--- src/rtl/alu_operand_stage.sv ---
// ============================================================================
// alu_operand_stage : MIPS ALU operand decode/issue stage, valid/ready output
// Revision: 1.0
// ============================================================================
`default_nettype none

module alu_operand_stage #(
  parameter int SKID = 1
) (
  input  logic        clk,
  input  logic        rst,
  input  logic        flush,
  input  logic        in_valid,
  output logic        in_ready,
  input  logic [31:0] in_instr,
  input  logic [31:0] in_rs_val,
  input  logic [31:0] in_rt_val,
  output logic        out_valid,
  input  logic        out_ready,
  output logic [31:0] out_a,
  output logic [31:0] out_b,
  output logic [5:0]  out_aluc,
  output logic [4:0]  out_dest,
  output logic        out_wen,
  output logic        out_illegal
);

  typedef struct packed {
    logic [31:0] a;
    logic [31:0] b;
    logic [5:0]  aluc;
    logic [4:0]  dest;
    logic        wen;
    logic        illegal;
  } payload_t;

  localparam payload_t c_reset_pl = '{
    a: 32'd0, b: 32'd0, aluc: 6'b100001, dest: 5'd0, wen: 1'b0, illegal: 1'b0
  };

  logic [5:0]  w_opcode;
  logic [5:0]  w_funct;
  logic [4:0]  w_shamt;
  logic [4:0]  w_rt;
  logic [4:0]  w_rd;
  logic [31:0] w_imm_sx;
  logic [31:0] w_imm_zx;
  logic        w_unused_rs;
  payload_t    w_dec;
  logic        w_accept;

  payload_t    out_q;
  logic        out_valid_q;

  assign w_opcode    = in_instr[31:26];
  assign w_rt        = in_instr[20:16];
  assign w_rd        = in_instr[15:11];
  assign w_shamt     = in_instr[10:6];
  assign w_funct     = in_instr[5:0];
  assign w_imm_sx    = {{16{in_instr[15]}}, in_instr[15:0]};
  assign w_imm_zx    = {16'd0, in_instr[15:0]};
  // The rs index is resolved upstream; only its value arrives here.
  assign w_unused_rs = ^in_instr[25:21];

  always_comb begin
    w_dec         = c_reset_pl;
    w_dec.illegal = 1'b1;
    case (w_opcode)
      6'h00: begin
        case (w_funct)
          6'h00, 6'h02, 6'h03: begin
            w_dec.a       = {27'd0, w_shamt};
            w_dec.b       = in_rt_val;
            w_dec.aluc    = w_funct;
            w_dec.dest    = w_rd;
            w_dec.illegal = 1'b0;
          end
          6'h04, 6'h06, 6'h07, 6'h20, 6'h21, 6'h22, 6'h23,
          6'h24, 6'h25, 6'h26, 6'h27, 6'h2A, 6'h2B: begin
            w_dec.a       = in_rs_val;
            w_dec.b       = in_rt_val;
            w_dec.aluc    = w_funct;
            w_dec.dest    = w_rd;
            w_dec.illegal = 1'b0;
          end
          default: ;
        endcase
      end
      6'h08, 6'h09, 6'h0A, 6'h0B, 6'h0C, 6'h0D, 6'h0E, 6'h0F: begin
        w_dec.a       = in_rs_val;
        w_dec.b       = w_imm_zx;
        w_dec.dest    = w_rt;
        w_dec.illegal = 1'b0;
        case (w_opcode)
          6'h08:   begin w_dec.aluc = 6'b100000; w_dec.b = w_imm_sx; end
          6'h09:   begin w_dec.aluc = 6'b100001; w_dec.b = w_imm_sx; end
          6'h0A:   begin w_dec.aluc = 6'b101010; w_dec.b = w_imm_sx; end
          6'h0B:   begin w_dec.aluc = 6'b101011; w_dec.b = w_imm_sx; end
          6'h0C:   w_dec.aluc = 6'b100100;
          6'h0D:   w_dec.aluc = 6'b100101;
          6'h0E:   w_dec.aluc = 6'b100110;
          default: begin w_dec.aluc = 6'b001111; w_dec.a = 32'd0; end
        endcase
      end
      default: ;
    endcase
    w_dec.wen = ~w_dec.illegal & (w_dec.dest != 5'd0);
  end

  // Flush discards whatever is offered in the same cycle.
  assign w_accept = in_valid & in_ready & ~flush;

  generate
    if (SKID != 0) begin : g_skid
      payload_t skid_q;
      logic     skid_valid_q;

      assign in_ready = ~skid_valid_q & ~rst;

      always_ff @(posedge clk) begin
        if (rst) begin
          out_valid_q  <= 1'b0;
          out_q        <= c_reset_pl;
          skid_valid_q <= 1'b0;
          skid_q       <= c_reset_pl;
        end else if (flush) begin
          out_valid_q  <= 1'b0;
          skid_valid_q <= 1'b0;
        end else if (~out_valid_q | out_ready) begin
          // in_ready is low whenever the skid entry is occupied, so the two
          // branches below never both want the output register.
          if (skid_valid_q) begin
            out_q        <= skid_q;
            out_valid_q  <= 1'b1;
            skid_valid_q <= 1'b0;
          end else begin
            out_valid_q <= w_accept;
            if (w_accept) begin
              out_q <= w_dec;
            end
          end
        end else if (w_accept) begin
          skid_q       <= w_dec;
          skid_valid_q <= 1'b1;
        end
      end
    end else begin : g_noskid
      assign in_ready = (~out_valid_q | out_ready) & ~rst;

      always_ff @(posedge clk) begin
        if (rst) begin
          out_valid_q <= 1'b0;
          out_q       <= c_reset_pl;
        end else if (flush) begin
          out_valid_q <= 1'b0;
        end else if (~out_valid_q | out_ready) begin
          out_valid_q <= w_accept;
          if (w_accept) begin
            out_q <= w_dec;
          end
        end
      end
    end
  endgenerate

  assign out_valid   = out_valid_q;
  assign out_a       = out_q.a;
  assign out_b       = out_q.b;
  assign out_aluc    = out_q.aluc;
  assign out_dest    = out_q.dest;
  assign out_wen     = out_q.wen;
  assign out_illegal = out_q.illegal;

endmodule

`default_nettype wire

--- config.mk ---
export PLATFORM = ihp-sg13g2
export DESIGN_NAME = alu_operand_stage
export DESIGN_NICKNAME = d
export VERILOG_FILES = /design/src/rtl/alu_operand_stage.sv
export SDC_FILE = /design/constraint.sdc
export NUM_CORES = 1
export LEC_CHECK = 0
export BUFFER_PORTS_ARGS = -buffer_cell sg13g2_buf_4
export CAP_MARGIN = 20
export CORE_UTILIZATION = 30
export DETAILED_ROUTE_END_ITERATION = 16
export GPL_TIMING_DRIVEN = 0
export RECOVER_POWER = 25
export SLEW_MARGIN = 10
export SYNTH_ARGS = -nofsm -noshare
export SYNTH_HDL_FRONTEND = slang
export SYNTH_SLANG_ARGS = --single-unit
--- constraint.sdc ---
create_clock -name clk -period 2.6 [get_ports clk]
set_input_delay 0.65 -clock clk [delete_from_list [all_inputs] [get_ports clk]]
set_output_delay 0.65 -clock clk [all_outputs]
set_load 0.02 [all_outputs]
--- ihp-sg13g2_excerpts/config.mk ---
# Some lines of ihp-sg13g2/config.mk
# The design's config.mk overrides what is set with ?=.
export DONT_USE_CELLS += \
sg13g2_lgcp_1 \
sg13g2_sighold \
sg13g2_slgcp_1 \
sg13g2_dfrbp_2
export MIN_ROUTING_LAYER    ?= Metal2
export MAX_ROUTING_LAYER    ?= Metal5
--- ihp-sg13g2_excerpts/tech.lef ---
# Some lines of ihp-sg13g2/lef/sg13g2_tech.lef
LAYER Metal1
  TYPE ROUTING ;
  DIRECTION HORIZONTAL ;
  PITCH 0.42 ;
  WIDTH 0.16 ;
END Metal1
LAYER Metal2
  TYPE ROUTING ;
  DIRECTION VERTICAL ;
  PITCH 0.48 ;
  WIDTH 0.20 ;
END Metal2
LAYER Metal3
  TYPE ROUTING ;
  DIRECTION HORIZONTAL ;
  PITCH 0.42 ;
  WIDTH 0.20 ;
END Metal3
LAYER Metal4
  TYPE ROUTING ;
  DIRECTION VERTICAL ;
  PITCH 0.48 ;
  WIDTH 0.20 ;
END Metal4
LAYER Metal5
  TYPE ROUTING ;
  DIRECTION HORIZONTAL ;
  PITCH 0.42 ;
  WIDTH 0.20 ;
END Metal5
# Some lines of ihp-sg13g2/lef/sg13g2_stdcell.lef
SITE CoreSite
  CLASS CORE ;
  SIZE 0.48 BY 3.78 ;
END CoreSite
--- ihp-sg13g2_excerpts/setRC.tcl ---
# Some lines of ihp-sg13g2/setRC.tcl
# kohm/um and pF/um, for estimates until the routed wires are extracted.
set_layer_rc -layer Metal2 -resistance 2.53519E-03 -capacitance 1.69121E-04
set_layer_rc -layer Metal3 -resistance 1.54329E-03 -capacitance 1.82832E-04
set_layer_rc -layer Metal4 -resistance 6.31424E-04 -capacitance 1.66454E-04
set_layer_rc -layer Metal5 -resistance 6.84051E-04 -capacitance 8.57431E-05
set_wire_rc -signal -resistance 2.07259E-03 -capacitance 1.73072E-04
set_wire_rc -clock -resistance 2.48603E-03 -capacitance 1.44812E-04
--- ihp-sg13g2_excerpts/cells.lib ---
/* Parts of the Liberty data used for synthesis and timing (excerpt, values as in the source). It
   holds, for a selection of cell families, the type with the most total area after synthesis of run
   1. It also covers part of the worst setup path after synthesis of run 1. Some of that path's arcs
   have their delay table, with only the index points near the path's slews and loads. Other cells,
   attributes and tables are omitted. */
/* ihp-sg13g2/lib/sg13g2_stdcell_typ_1p20V_25C.lib */
library (sg13g2_stdcell_typ_1p20V_25C) {
  delay_model : table_lookup;
  capacitive_load_unit (1,pf);
  leakage_power_unit : "1pW";
  time_unit : "1ns";
  voltage_unit : "1V";
  input_threshold_pct_fall : 50;
  input_threshold_pct_rise : 50;
  nom_temperature : 25;
  nom_voltage : 1.2;
  output_threshold_pct_fall : 50;
  output_threshold_pct_rise : 50;
  slew_lower_threshold_pct_fall : 20;
  slew_lower_threshold_pct_rise : 20;
  slew_upper_threshold_pct_fall : 80;
  slew_upper_threshold_pct_rise : 80;
  operating_conditions (sg13g2_stdcell_typ_1p20V_25C) {
    process : 1;
    temperature : 25;
    voltage : 1.2;
  }
  lu_table_template (TIMING_DELAY_7x7ds1) {
    variable_1 : input_net_transition;
    variable_2 : total_output_net_capacitance;
  }
  cell (sg13g2_a221oi_1) {
    area : 14.5152;
    cell_leakage_power : 157.856;
    pin (Y) {
      direction : "output";
      function : "!((A1*A2)+(B1*B2)+C1)";
    }
    pin (A1) {
      direction : "input";
      capacitance : 0.00296655;
    }
    pin (A2) {
      direction : "input";
      capacitance : 0.00300247;
    }
    pin (B1) {
      direction : "input";
      capacitance : 0.00292453;
    }
    pin (B2) {
      direction : "input";
      capacitance : 0.00302059;
    }
    pin (C1) {
      direction : "input";
      capacitance : 0.0028559;
    }
  }
  cell (sg13g2_buf_1) {
    area : 7.2576;
    pin (X) {
      direction : "output";
      function : "A";
      timing () {
        related_pin : "A";
        timing_sense : positive_unate;
        timing_type : combinational;
        cell_fall (TIMING_DELAY_7x7ds1) {
          index_1 ("0.0186, 0.0966");
          index_2 ("0.0234, 0.039, 0.0648");
          values ( \
            "0.107891, 0.142774, 0.200168", \
            "0.142136, 0.177085, 0.234525" \
          );
        }
      }
    }
    pin (A) {
      direction : "input";
      capacitance : 0.00226339;
    }
  }
  cell (sg13g2_dfrbpq_1) {
    area : 48.9888;
    cell_leakage_power : 510.516;
    pin (Q) {
      direction : "output";
      function : "IQ";
    }
    pin (CLK) {
      direction : "input";
      capacitance : 0.00276968;
    }
    pin (D) {
      direction : "input";
      capacitance : 0.00141962;
    }
    pin (RESET_B) {
      direction : "input";
      capacitance : 0.00508666;
    }
    ff (IQ,IQN) {
      clear : "RESET_B'";
      clocked_on : "CLK";
      next_state : "D";
    }
  }
  cell (sg13g2_mux2_1) {
    area : 18.144;
    cell_leakage_power : 246.339;
    pin (X) {
      direction : "output";
      function : "(!S*A0)+(S*A1)";
    }
    pin (A0) {
      direction : "input";
      capacitance : 0.00278055;
    }
    pin (A1) {
      direction : "input";
      capacitance : 0.00288461;
    }
    pin (S) {
      direction : "input";
      capacitance : 0.00505031;
    }
  }
  cell (sg13g2_nand2_1) {
    area : 7.2576;
    cell_leakage_power : 81.2456;
    pin (Y) {
      direction : "output";
      function : "!(A*B)";
    }
    pin (A) {
      direction : "input";
      capacitance : 0.00288593;
    }
    pin (B) {
      direction : "input";
      capacitance : 0.00297812;
    }
  }
  cell (sg13g2_nor2_1) {
    area : 7.2576;
    pin (Y) {
      direction : "output";
      function : "!(A+B)";
      timing () {
        related_pin : "B";
        timing_sense : negative_unate;
        timing_type : combinational;
        cell_rise (TIMING_DELAY_7x7ds1) {
          index_1 ("0.0186, 0.0966");
          index_2 ("0.001, 0.0234");
          values ( \
            "0.0354437, 0.167884", \
            "0.0583183, 0.203188" \
          );
        }
      }
    }
    pin (A) {
      direction : "input";
      capacitance : 0.00304068;
    }
    pin (B) {
      direction : "input";
      capacitance : 0.00291906;
    }
  }
  cell (sg13g2_o21ai_1) {
    area : 9.072;
    cell_leakage_power : 126.64;
    pin (Y) {
      direction : "output";
      function : "!((A1+A2)*B1)";
    }
    pin (A1) {
      direction : "input";
      capacitance : 0.00337155;
    }
    pin (A2) {
      direction : "input";
      capacitance : 0.0033406;
    }
    pin (B1) {
      direction : "input";
      capacitance : 0.00320963;
    }
  }
}
* Yosys cells after proc, flatten, opt, wreduce, memory -nomap -nowiden
Index checks and enable logic that the tools add are counted.
Storage, ports and cells: register bits after elaboration 156, input bits 101, output and inout bits 79, logic and storage cells 72
Cells by class: equal/unequal tests 23, mux-type cells 10, bitwise logic cells 11, reductions and logical operators 14
Operators with widths (count):
- one-hot mux 75 bit (2 select lines) | 2
- 2-to-1 mux 77 bit | 2
- 2-to-1 mux 32 bit | 2
- == test 6 bit (second input constant) | 10
- == test 6 x 4 -> 1 bit (second input constant) | 8
- one-hot mux 6 bit (7 select lines) | 1
- == test 6 x 3 -> 1 bit (second input constant) | 3
- OR reduction 16 bit | 1
- OR reduction 13 bit | 1
- == test 6 x 2 -> 1 bit (second input constant) | 2
- logical NOT 6 bit | 2
- OR reduction 8 bit | 1
- OR reduction 7 bit | 1
- NOT 1 bit | 6
- AND reduction 3 bit | 2
- OR reduction 3 bit | 2
- nonzero test 5 bit | 1
- AND 1 bit | 4
- OR reduction 4 bit | 1
- 2-to-1 mux 1 bit | 2
- one-hot mux 1 bit (2 select lines) | 1
- nonzero test 2 bit | 1
- OR reduction 2 bit | 1
- OR 1 bit | 1

* Logic depth before layout (Yosys ltp)
Gate-level depths: netlist of run 1.
depth after elaboration 8, depth in mapped cells 9, gate-level depth less buffers 5

* Least setup slack after synthesis of run 1
Ideal clock, no wire load.
path kind input-to-output, start point input rst, end point output in_ready, data arrival time 1090 ps, required time 1950 ps, setup slack 860 ps, cell stages on the path 3, buffers on the path 2, path through buf_1 buf_1 nor2_1
On the way: cells in the longest elaborated chain, start to end 2
RTL lines:
- from (decl) | RTL line 11 | input logic rst,
- NOT 1 bit | RTL line 118 | assign in_ready = ~skid_valid_q & ~rst;
- AND 1 bit | RTL line 118
- to (decl) | RTL line 14 | output logic in_ready,
Every way passes these cells.

* Worst setup path after layout of run 1
start point register g_skid.skid_valid_q, end point output in_ready
On the way: cells in the longest elaborated chain, start to end 2
RTL lines:
- from (decl) | RTL line 116 | logic skid_valid_q;
- from (signal assigned) | RTL line 124 | skid_valid_q <= 1'b0;
- from (signal assigned) | RTL line 128 | skid_valid_q <= 1'b0;
- from (signal assigned) | RTL line 135 | skid_valid_q <= 1'b0;
- NOT 1 bit | RTL line 118
- AND 1 bit | RTL line 118
Every way passes these cells.

* The excerpt's cells in the synthesized netlist of run 1
Instances and area:
- dfrbpq_1 | count 154, area of all instances 7544.3 sq um
- o21ai_1 | count 121, area of all instances 1097.7 sq um
- a221oi_1 | count 54, area of all instances 783.8 sq um
- mux2_1 | count 27, area of all instances 489.9 sq um
- nand2_1 | count 66, area of all instances 479.0 sq um
- nor2_1 | count 64, area of all instances 464.5 sq um
- buf_1 | count 41, area of all instances 297.6 sq um
- other types (26) | count 269, area of all instances 3038.2 sq um
- total | count 796, area of all instances 14194.9 sq um

* Slew, load and delay along the worst setup path after synthesis of run 1
Ideal clock, no wire load.
Start of the path: path kind input-to-output, arrival at the input port 0.6500 ns
Arc by arc:
- buf_1 | pins A->X, edge in and out fall->fall, input slew 0.0000 ns, load 0.0276 pF, cell delay 0.1091 ns
- buf_1 | pins A->X, edge in and out fall->fall, input slew 0.0921 ns, load 0.0282 pF, cell delay 0.1510 ns
- nor2_1 | pins B->Y, edge in and out fall->rise, input slew 0.0947 ns, load 0.0200 pF, cell delay 0.1804 ns
End of the path: data arrival time 1.0904 ns, required time 1.9500 ns, setup slack 0.8596 ns

==> results of run 1 <==
-- state kept, by name (all words and copies together), names as in the netlist --
name                 cells
g_skid.skid_q           76
out_a                   32
out_b                   32
out_aluc                 5
out_dest                 5
g_skid.skid_valid_q      1
out_illegal              1
out_valid                1
out_wen                  1
-- worst max-delay path: stages (launching register included) --
cell and delay, ns:
dfrbpq_1 0.17, buf_4 0.09, buf_4 0.10, buf_2 0.16
buf_1 0.13, buf_2 0.17, buf_1 0.14, buf_2 0.16
nor2_1 0.11, buf_4 0.12
-- where the power goes --
part / switching (W) / internal (W) / total, W
Clock: 0.000851 / 0.00183 / 0.00268
Combinational: 0.000223 / 0.000166 / 0.000389
Sequential: 0.0000158 / 0.00326 / 0.00327
Total: 0.00109 / 0.00526 / 0.00635
-- final timing paths --
| kind | startpoint | to | slack [ns] | cells past startpoint |
|---|---|---|---|---|
| setup / recovery | g_skid.skid_valid_q$_SDFFE_PP0P_ | in_ready | 0.21 | 9 |
| hold / removal | out_b[14]$_SDFFE_PP0P_ | out_b[14]$_SDFFE_PP0P_ | 0.28 | 2 |
| hold reg to reg | out_b[14]$_SDFFE_PP0P_ | out_b[14]$_SDFFE_PP0P_ | 0.28 | 2 |
| setup reg to reg | g_skid.skid_valid_q$_SDFFE_PP0P_ | out_a[26]$_SDFFE_PP0P_ | 0.62 | 10 |
-- layout make-up --
| class | count | area, um2 | area share |
|---|---|---|---|
| repair buffers | 241 | 2600 | 0.134 |
| inverters | 6 | 39.9 | 0.00205 |
| clock inverters | 6 | 32.7 | 0.00168 |
| clock buffers | 49 | 1500 | 0.0774 |
| multi-input cells | 555 | 5700 | 0.293 |
| tie cells | 155 | 1120 | 0.0579 |
| plain buffers | 79 | 894 | 0.0460 |
| flip-flops and latches | 154 | 7540 | 0.388 |
-- cells by family (layout without fill, tap and decap cells) --
family / after synthesis / in the layout
flops: 154 / 154
other cells: 2 / 155
simple gates: 236 / 236
buf+inv: 85 / 381
mux: 27 / 27
compound gates: 292 / 292
-- routing by layer --
layer	wire length, um	share of wire
Metal4	875	0.022
Metal2	20600	0.52
Metal5	26	0.00065
Metal3	18400	0.46
-- metrics by stage --
step	area, um2	util	power [W]	setup slack [ns]	hold WS, ns
after floorplan	15300	-	0.00348	0.860	0.278
after global placement	17800	0.381	0.00368	0.433	0.279
after detailed placement	18300	0.392	0.00371	0.0828	0.281
after CTS	19800	0.425	0.00638	0.0519	0.289
after global routing	19400	0.416	0.00652	0.0420	0.305
final	19400	0.416	0.00635	0.212	0.281
-- placed cells by master, fill, tap and decap left out --
cell type	synthesis	layout
buf_1	41	163
dfrbpq_1	154	154
tiehi	1	154
buf_4	13	129
o21ai_1	121	121
nand2_1	66	66
nor2_1	64	64
a21oi_1	62	62
a221oi_1	54	54
buf_8	8	41
and2_1	34	34
a21o_1	30	30
mux2_1	27	27
a22oi_1	25	25
nor3_2	22	22
buf_2	15	18
buf_16	2	18
nor3_1	16	16
inv_1	4	10
nand2b_1	8	8
nor2b_1	5	5
nand3_1	5	5
nor4_1	5	5
nor2_2	3	3
or3_1	2	2
or2_1	2	2
inv_2	1	1
nor4_2	1	1
inv_4	1	1
and3_1	1	1
nand2_2	1	1
nand3b_1	1	1
tielo	1	1
-- repair_timing --
item | in CTS | in global routing
endpoints found under the setup margin | 1 | 1
hold buffers | 0 | 0
gates resized for setup | 2 | 1
==> results_dict.tcl, run 1 <==
set metrics [dict create \
    synth.yosys.warnings 1 \
    global_route.peak_usage_layer "Metal2" \
    clock_skew_ns 0.0154 \
    synth_seq_area_share 0.531 \
    synthCells 796 \
    synth_cell_types 33 \
    largest_fanout_of_any_net_on_the_critical_path 8 \
    grt_use_metal2 0.200 \
    cts_setup_buffers 0 \
    synthesized_area_fraction_occupied_by_ao_oa_aoi_and_oai_cells 0.218 \
    violations "max-fanout violations" \
    report.final.setup_viol 0 \
    firstDrtPassIters 5 \
    synth.area.top_cells "dfrbpq_1 53%, o21ai_1 7.7%, a221oi_1 5.5%" \
    routabilityCongestion 0.530 \
    post_synth_instance_area_um2 14200 \
    route.detailed.vias_per_inst 5.93 \
    detailedRoute.firstIterationViolations 510 \
    hold_path.class "flop to flop" \
    wire_length_of_the_first_global_routing_pass_mm 59.7 \
    slew_violations 0 \
    report.final.hold_viol_count 0 \
    avgRoutedWirePerCell_um 32.0 \
    post-dp-hpwl_mm 32.2 \
    cts_inserted_buffers 49 \
    worstSetupStartpointType "flop" \
    synth.ff_latch_count 154 \
    globalRoutemetal4Util 0.0000677 \
    clk_pin_slew_worst_paths_ns 0.03 \
    grt_max_degree 17 \
    root_buffer "buf_8" \
    cp.required_ns 1.95 \
    flow.area_growth_from_synthesis_pct 36.9 \
    max_freq_mhz 419 \
    grt_util_metal3 0.137 \
    die_h_um 253 \
    antenna_cells 0 \
    simple_logic_cell_fraction_of_the_synthesized_area 0.149 \
    portBuffers 172 \
    tapCellCount 0 \
    muxShareOfSynthArea 0.0345 \
    worst_setup_path_end_kind "primary output" \
    finalNonFillerCells 1245 \
    max_fanout_violation_count 1 \
    unrepaired_setup_endpoints_after_global_routing "false" \
    syn_area_per_cell_um2 17.8 \
    start_util 0.304 \
    core.rowCount 57 \
    fill_cells 2888 \
    run_status "finished, violations left" \
    cp.arrival_ns 1.74 \
    synth_xor_xnor_area_share 0 \
    grt_overflow 0 \
    antenna_violating_nets_remaining 0 \
    synth_largest_area_cell "dfrbpq_1" \
    vias 7384 \
    htreeDepth 5 \
    synthMostInstantiatedCell "dfrbpq_1" \
    post-route-drc-count 0 \
    period_share 0.918 \
    power-per-cell-area_nw_per_um2 326 \
    worst_slew_margin_rel 0.875 \
    finish.net_count 1342 \
    vdd_drop_max_uv 4500 \
    gr-usage-all-layers 0.0827 \
    timing_worst_slew_pin_value_ns 0.314 \
    main_combinational_cell_family_by_area_after_synthesis "compound AO/OA/AOI/OAI gates" \
    drive_gt1_frac 0.189 \
    placeable_core_region_um2 46700 \
    worst_skew_pair.late_latency_ns 0.38 \
    period_minus_slack_ns 2.39 \
    clock_tree_from_tritoncts "built" \
    dieArea_um2 63800 \
    drt_wl_total_mm 39.9 \
    timing.setup.critical_path_class "flop to primary output" \
    pin_count 180 \
    dp.cells 1190 \
    vias_in_the_first_global_route 7893 \
    maxCapViolCount 0 \
    die-width_um 253 \
    tritoncts_num_sinks 154 \
    static-leakage-power_nw 1820 \
    synth_top_cell_area_share 0.531 \
    synth.top_cells.by_count "154 x dfrbpq_1, 121 x o21ai_1, 66 x nand2_1, 64 x nor2_1, 62 x a21oi_1" \
    cts_max_path_buffers 3 \
    initial_antenna_violation_count 0 \
    total_negative_slack_for_setup_checks_ns 0 \
    synth_flop_cell "dfrbpq_1" \
]
(Power assumes the default switching activity.)
==> run 2: changes to the inputs <==
--- a/config.mk
+++ b/config.mk
@@ -7,11 +7,15 @@
 export LEC_CHECK = 0
 export BUFFER_PORTS_ARGS = -buffer_cell sg13g2_buf_4
 export CAP_MARGIN = 20
+export CELL_PAD_IN_SITES_DETAIL_PLACEMENT = 1
+export CELL_PAD_IN_SITES_GLOBAL_PLACEMENT = 1
 export CORE_UTILIZATION = 30
 export DETAILED_ROUTE_END_ITERATION = 16
 export GPL_TIMING_DRIVEN = 0
+export PLACE_DENSITY = 0.62
 export RECOVER_POWER = 25
 export SLEW_MARGIN = 10
 export SYNTH_ARGS = -nofsm -noshare
 export SYNTH_HDL_FRONTEND = slang
 export SYNTH_SLANG_ARGS = --single-unit
+export TNS_END_PERCENT = 100
==> run 2 against run 1 <==
- the run still ends with max-fanout violations unresolved
- non-clock buffer count unchanged
- worst hold slack about the same
- global-route usage increased by 0.40 points
- combinational power about the same
- critical path depth decreased by 1
- first-iteration DRC count decreased by 29%
- die area unchanged
- via count decreased by 1.1%
- critical endpoint unchanged
==> results_dict.tcl, run 2 (synthesis results as in run 1) <==
set metrics [dict create \
    report.final.setup_viol 0 \
    run_status "finished, violations left" \
    largest_fanout_of_any_net_on_the_critical_path 8 \
    final_common_cell "buf_1" \
    route.detailed.vias_per_inst 5.86 \
    cp.arrival_ns 1.70 \
    post-route-drc-count 0 \
    tritoncts_num_sinks 154 \
    period_minus_slack_ns 2.35 \
    power-per-cell-area_nw_per_um2 327 \
    worst_slew_margin_rel 0.871 \
    total_negative_slack_for_setup_checks_ns 0 \
    flip_flop_count_of_the_largest_register_after_layout 76 \
    clock_skew_ns 0.00718 \
    grt_overflow 0 \
    period_share 0.905 \
    placeable_core_region_um2 46700 \
    timing_worst_slew_pin_value_ns 0.324 \
    cp.required_ns 1.95 \
    timing.hold.ws_ns 0.281 \
    static-leakage-power_nw 1720 \
    dieArea_um2 63800 \
    maxCapViolCount 0 \
    core.rowCount 57 \
    die-width_um 253 \
    die_h_um 253 \
    avgRoutedWirePerCell_um 33.8 \
    gr-usage-all-layers 0.0867 \
    post-dp-hpwl_mm 33.8 \
    dp_worst_setup_slack_ns 0.0354 \
    worst_setup_path_end_kind "primary output" \
    max_fanout_violation_count 1 \
    violations "max-fanout violations" \
    vias_in_the_first_global_route 7992 \
    ff2ff_path_depth 10 \
    post_dp_cell_area_um2 18300 \
    drive_gt1_frac 0.188 \
    slew_violations 0 \
    worst_skew_pair.late_latency_ns 0.37 \
    root_buffer "buf_8" \
    unrepaired_setup_endpoints_after_global_routing "false" \
    start_util 0.304 \
    drt_wl_total_mm 42.1 \
    initial_antenna_violation_count 0 \
    flow.area_growth_from_synthesis_pct 36.9 \
    worstReg2RegEnd "out_a[19]$_SDFFE_PP0P_" \
    timing.reg2reg.setup_slack_ns 0.62 \
    clk_pin_slew_worst_paths_ns 0.03 \
    hold_path_depth 2 \
    grt_max_degree 17 \
    mostFrequentLayoutCells "164 x buf_1, 154 x dfrbpq_1, 154 x tiehi" \
    finalNonFillerCells 1245 \
    hp-start "out_dest[4]$_SDFFE_PP0P_" \
    regMostFlops "g_skid.skid_q" \
    worstReg2RegStart "g_skid.skid_valid_q$_SDFFE_PP0P_" \
    clock_tree_from_tritoncts "built" \
    timing.setup.critical_path_class "flop to primary output" \
    antenna_violating_nets_remaining 0 \
    max_freq_mhz 425 \
    min_delay_worst_endpoint "out_dest[4]$_SDFFE_PP0P_" \
    cts_setup_buffers 0 \
    firstDrtPassIters 4 \
    final_design_area_no_fill_um2 19400 \
    cts_max_path_buffers 3 \
    vias 7301 \
    worstSetupStartpointType "flop" \
    hold_path.class "flop to flop" \
    dp.cells 1190 \
    routabilityCongestion 0.529 \
    detailedRoute.firstIterationViolations 361 \
    htreeDepth 5 \
    wire_length_of_the_first_global_routing_pass_mm 62.4 \
    antenna_cells 0 \
    report.final.hold_viol_count 0 \
    vdd_drop_max_uv 9890 \
    pin_count 180 \
    timing.final.ws_setup_ns 0.247 \
    finish.net_count 1342 \
    portBuffers 172 \
    tapCellCount 0 \
    cts_inserted_buffers 49 \
]
[run 2: how the worst max path moves through the flow]
| stage | slack [ns] | cells after the start | endpoint | start |
|---|---|---|---|---|
| floorplan | 0.86 | 3 | in_ready | rst |
| global placement | 0.45 | 5 | in_ready | rst |
| detailed placement | 0.04 | 11 | out_a[17]$_SDFFE_PP0P_ | flush |
| CTS | 0.09 | 8 | in_ready | g_skid.skid_valid_q$_SDFFE_PP0P_ |
| global route | 0.09 | 8 | in_ready | g_skid.skid_valid_q$_SDFFE_PP0P_ |
| finish | 0.25 | 8 | in_ready | g_skid.skid_valid_q$_SDFFE_PP0P_ |
[run 2: critical path, cell delays in order, from the launching register on]
cell and delay [ns]:
dfrbpq_1 0.18, buf_4 0.10, buf_4 0.10, buf_2 0.15, buf_1 0.18, buf_2 0.21, buf_1 0.18, nor2_1 0.12
buf_4 0.12
[run 2: power breakdown]
part	switching [W]	internal [W]	total [W]
Clock	0.000856	0.00183	0.00269
Combinational	0.000224	0.000167	0.000391
Sequential	0.0000157	0.00326	0.00327
Total	0.00110	0.00526	0.00635
[run 2: metrics by stage]
| step | power [W] | utilization |
|---|---|---|
| 6_report | 0.00635 | 0.416 |
| 5_1_grt | 0.00656 | 0.416 |
| 4_1_cts | 0.00642 | 0.424 |
| 3_3_place_gp | 0.00369 | 0.381 |
| 2_1_floorplan | 0.00348 | - |
| 3_5_place_dp | 0.00371 | 0.392 |
[run 2: repair_timing]
action | in CTS | in global routing
cloned | 0 | 0
endpoints found under the hold margin | 0 | 0
endpoints found under the setup margin | 1 | 1
gates resized for setup | 1 | 1
hold buffers | 0 | 0
[run 2: area by class of cell]
| class | instances | area [um2] |
|---|---|---|
| Multi-Input combinational cell | 555 | 5700 |
| Clock buffer | 49 | 1500 |
| Sequential cell | 154 | 7540 |
| Tie cell | 155 | 1120 |
| Clock inverter | 6 | 32.7 |
| Fill cell | 3279 | 27300 |
| Timing Repair Buffer | 241 | 2600 |
| Inverter | 6 | 39.9 |
| Buffer | 79 | 894 |
[run 2: routing by layer]
metal / global-route usage / routed length [um] / up-vias
Metal1: - / - / 3756
Metal2: 0.214 / 22100 / 3456
Metal4: 0 / 796 / 0
Metal3: 0.140 / 19200 / 89
Metal5: 0 / 0 / -
==> run 3: changes to the inputs <==
--- a/config.mk
+++ b/config.mk
@@ -14,6 +14,7 @@
 export GPL_TIMING_DRIVEN = 0
 export PLACE_DENSITY = 0.62
 export RECOVER_POWER = 25
+export REMOVE_ABC_BUFFERS = 1
 export SLEW_MARGIN = 10
 export SYNTH_ARGS = -nofsm -noshare
 export SYNTH_HDL_FRONTEND = slang
==> run 3 against run 2 <==
- the run still ends with max-fanout violations unresolved
- fmax decreased by 0.82%
- largest power group unchanged
- via count decreased by 3.7%
- die area is the same
- sequential cell count unchanged
- combinational power is 6.9% lower
- count of clock-buffer cells in the layout did not move
- final area down 2.7%
- core utilization shrank 1.1 points
- clock skew is 0.0030 ns lower
- cell count is 2.8% lower
- routed wire length fell by 4.6%
- sequential power about the same
==> results_dict.tcl, run 3 (synthesis results as in run 1) <==
set metrics [dict create \
    vdd_drop_max_uv 8730 \
    die-width_um 253 \
    timing.hold.ws_ns 0.278 \
    start_util 0.304 \
    wire_length_of_the_first_global_routing_pass_mm 60.8 \
    report.final.hold_viol_count 0 \
    initial_antenna_violation_count 0 \
    grt_max_degree 17 \
    finish.net_count 1307 \
    post-dp-hpwl_mm 31.0 \
    post-route-drc-count 0 \
    tapCellCount 0 \
    worst_setup_path_end_kind "flop" \
    portBuffers 173 \
    cts_max_path_buffers 3 \
    drive_gt1_frac 0.174 \
    pin_count 180 \
    worst_skew_pair.late_latency_ns 0.37 \
    antenna_violating_nets_remaining 0 \
    worst_slew_margin_rel 0.770 \
    root_buffer "buf_8" \
    avgRoutedWirePerCell_um 33.2 \
    clock_tree_from_tritoncts "built" \
    flow.area_growth_from_synthesis_pct 33.2 \
    total_negative_slack_for_setup_checks_ns 0 \
    placeable_core_region_um2 46700 \
    cp.required_ns 2.83 \
    timing.setup.critical_path_class "input port to flop" \
    detailedRoute.firstIterationViolations 314 \
    dieArea_um2 63800 \
    mostFrequentLayoutCells "154 x dfrbpq_1, 154 x tiehi, 153 x buf_1" \
    run_status "finished, violations left" \
    regMostFlops "g_skid.skid_q" \
    power-per-cell-area_nw_per_um2 335 \
    clock_skew_ns 0.00414 \
    violations "max-fanout violations" \
    unrepaired_setup_endpoints_after_global_routing "false" \
    antenna_cells 0 \
    largest_fanout_of_any_net_on_the_critical_path 8 \
    clk_pin_slew_worst_paths_ns 0.03 \
    hold_path.class "flop to flop" \
    core.rowCount 57 \
    route.detailed.vias_per_inst 5.81 \
    period_minus_slack_ns 2.37 \
    period_share 0.913 \
    slew_violations 0 \
    cp.arrival_ns 2.60 \
    drt_wl_total_mm 40.2 \
    flip_flop_count_of_the_largest_register_after_layout 76 \
    max_freq_mhz 421 \
    die_h_um 253 \
    firstDrtPassIters 4 \
    max_fanout_violation_count 1 \
    tritoncts_num_sinks 154 \
    vias 7031 \
    report.final.setup_viol 0 \
    routabilityCongestion 0.534 \
    timing_worst_slew_pin_value_ns 0.577 \
    grt_overflow 0 \
    fill_cells 3252 \
    worstSetupStartpointType "input port" \
    cts_inserted_buffers 49 \
    gr-usage-all-layers 0.0839 \
    maxCapViolCount 0 \
    htreeDepth 5 \
    cts_hold_buf 0 \
    static-leakage-power_nw 1750 \
    vias_in_the_first_global_route 7855 \
]
==> run 3: cell count changes in the layout (fill, tap and decap cells not counted), moves of 2 or more <==
cell	change
buf_1	-11
buf_4	-9
buf_8	-8
buf_2	-5
buf_16	-2
==> run 3: repair_timing <==
item	in CTS	in global routing
pin swaps	0	1
endpoints found under the setup margin	44	37
resized for setup	13	6
setup buffers	0	5
==> run 3: final timing paths <==
| check | from | endpoint | slack (ns) | cells past startpoint |
|---|---|---|---|---|
| max | rst | out_a[4]$_SDFFE_PP0P_ | 0.23 | 14 |
| min | out_b[13]$_SDFFE_PP0P_ | out_b[13]$_SDFFE_PP0P_ | 0.28 | 2 |
| max reg2reg | g_skid.skid_valid_q$_SDFFE_PP0P_ | out_b[29]$_SDFFE_PP0P_ | 0.32 | 14 |
| min reg2reg | out_b[13]$_SDFFE_PP0P_ | out_b[13]$_SDFFE_PP0P_ | 0.28 | 2 |
==> run 3: power by group <==
part	switching, W	internal [W]
Combinational	0.000214	0.000150
Clock	0.000869	0.00183
Sequential	0.0000149	0.00326
==> run 3: worst max-delay path, cell delays in order <==
cell and delay (ns):
buf_4 0.07, buf_1 0.14, buf_2 0.18, buf_2 0.17, inv_1 0.05, buf_1 0.14, buf_2 0.17, a21oi_1 0.09
or3_1 0.13, buf_1 0.15, buf_1 0.21, buf_2 0.19, a221oi_1 0.10, a221oi_1 0.16
==> run 3: layout make-up <==
class	count	area, um2	area share
clock buffers	49	1500	0.0796
clock inverters	6	32.7	0.00173
inverters	6	39.9	0.00211
multi-input cells	555	5700	0.301
flip-flops and latches	154	7540	0.399
tie cells	155	1120	0.0595
repair buffers	285	2960	0.157
==> run 3: metrics by stage <==
stage	worst slack, ns	area (um2)	power (W)	util	std cells
after CTS	0.0248	19300	0.00640	0.412	1205
after global routing	0.0186	18900	0.00655	0.404	1210
after detailed placement	-0.516	17700	0.00368	0.379	1151
final	0.227	18900	0.00634	0.404	1210
after global placement	-4.85	16900	0.00368	0.362	1043
after floorplan	-1.38	14400	0.00346	-	870
==> run 3: per-layer routing <==
layer   vias up  GRT usage  wire (um)
Metal1     3655          -          -
Metal3       75      0.144      19200
Metal2     3301      0.196      20600
Metal5        -          0          0
Metal4        0          0        348
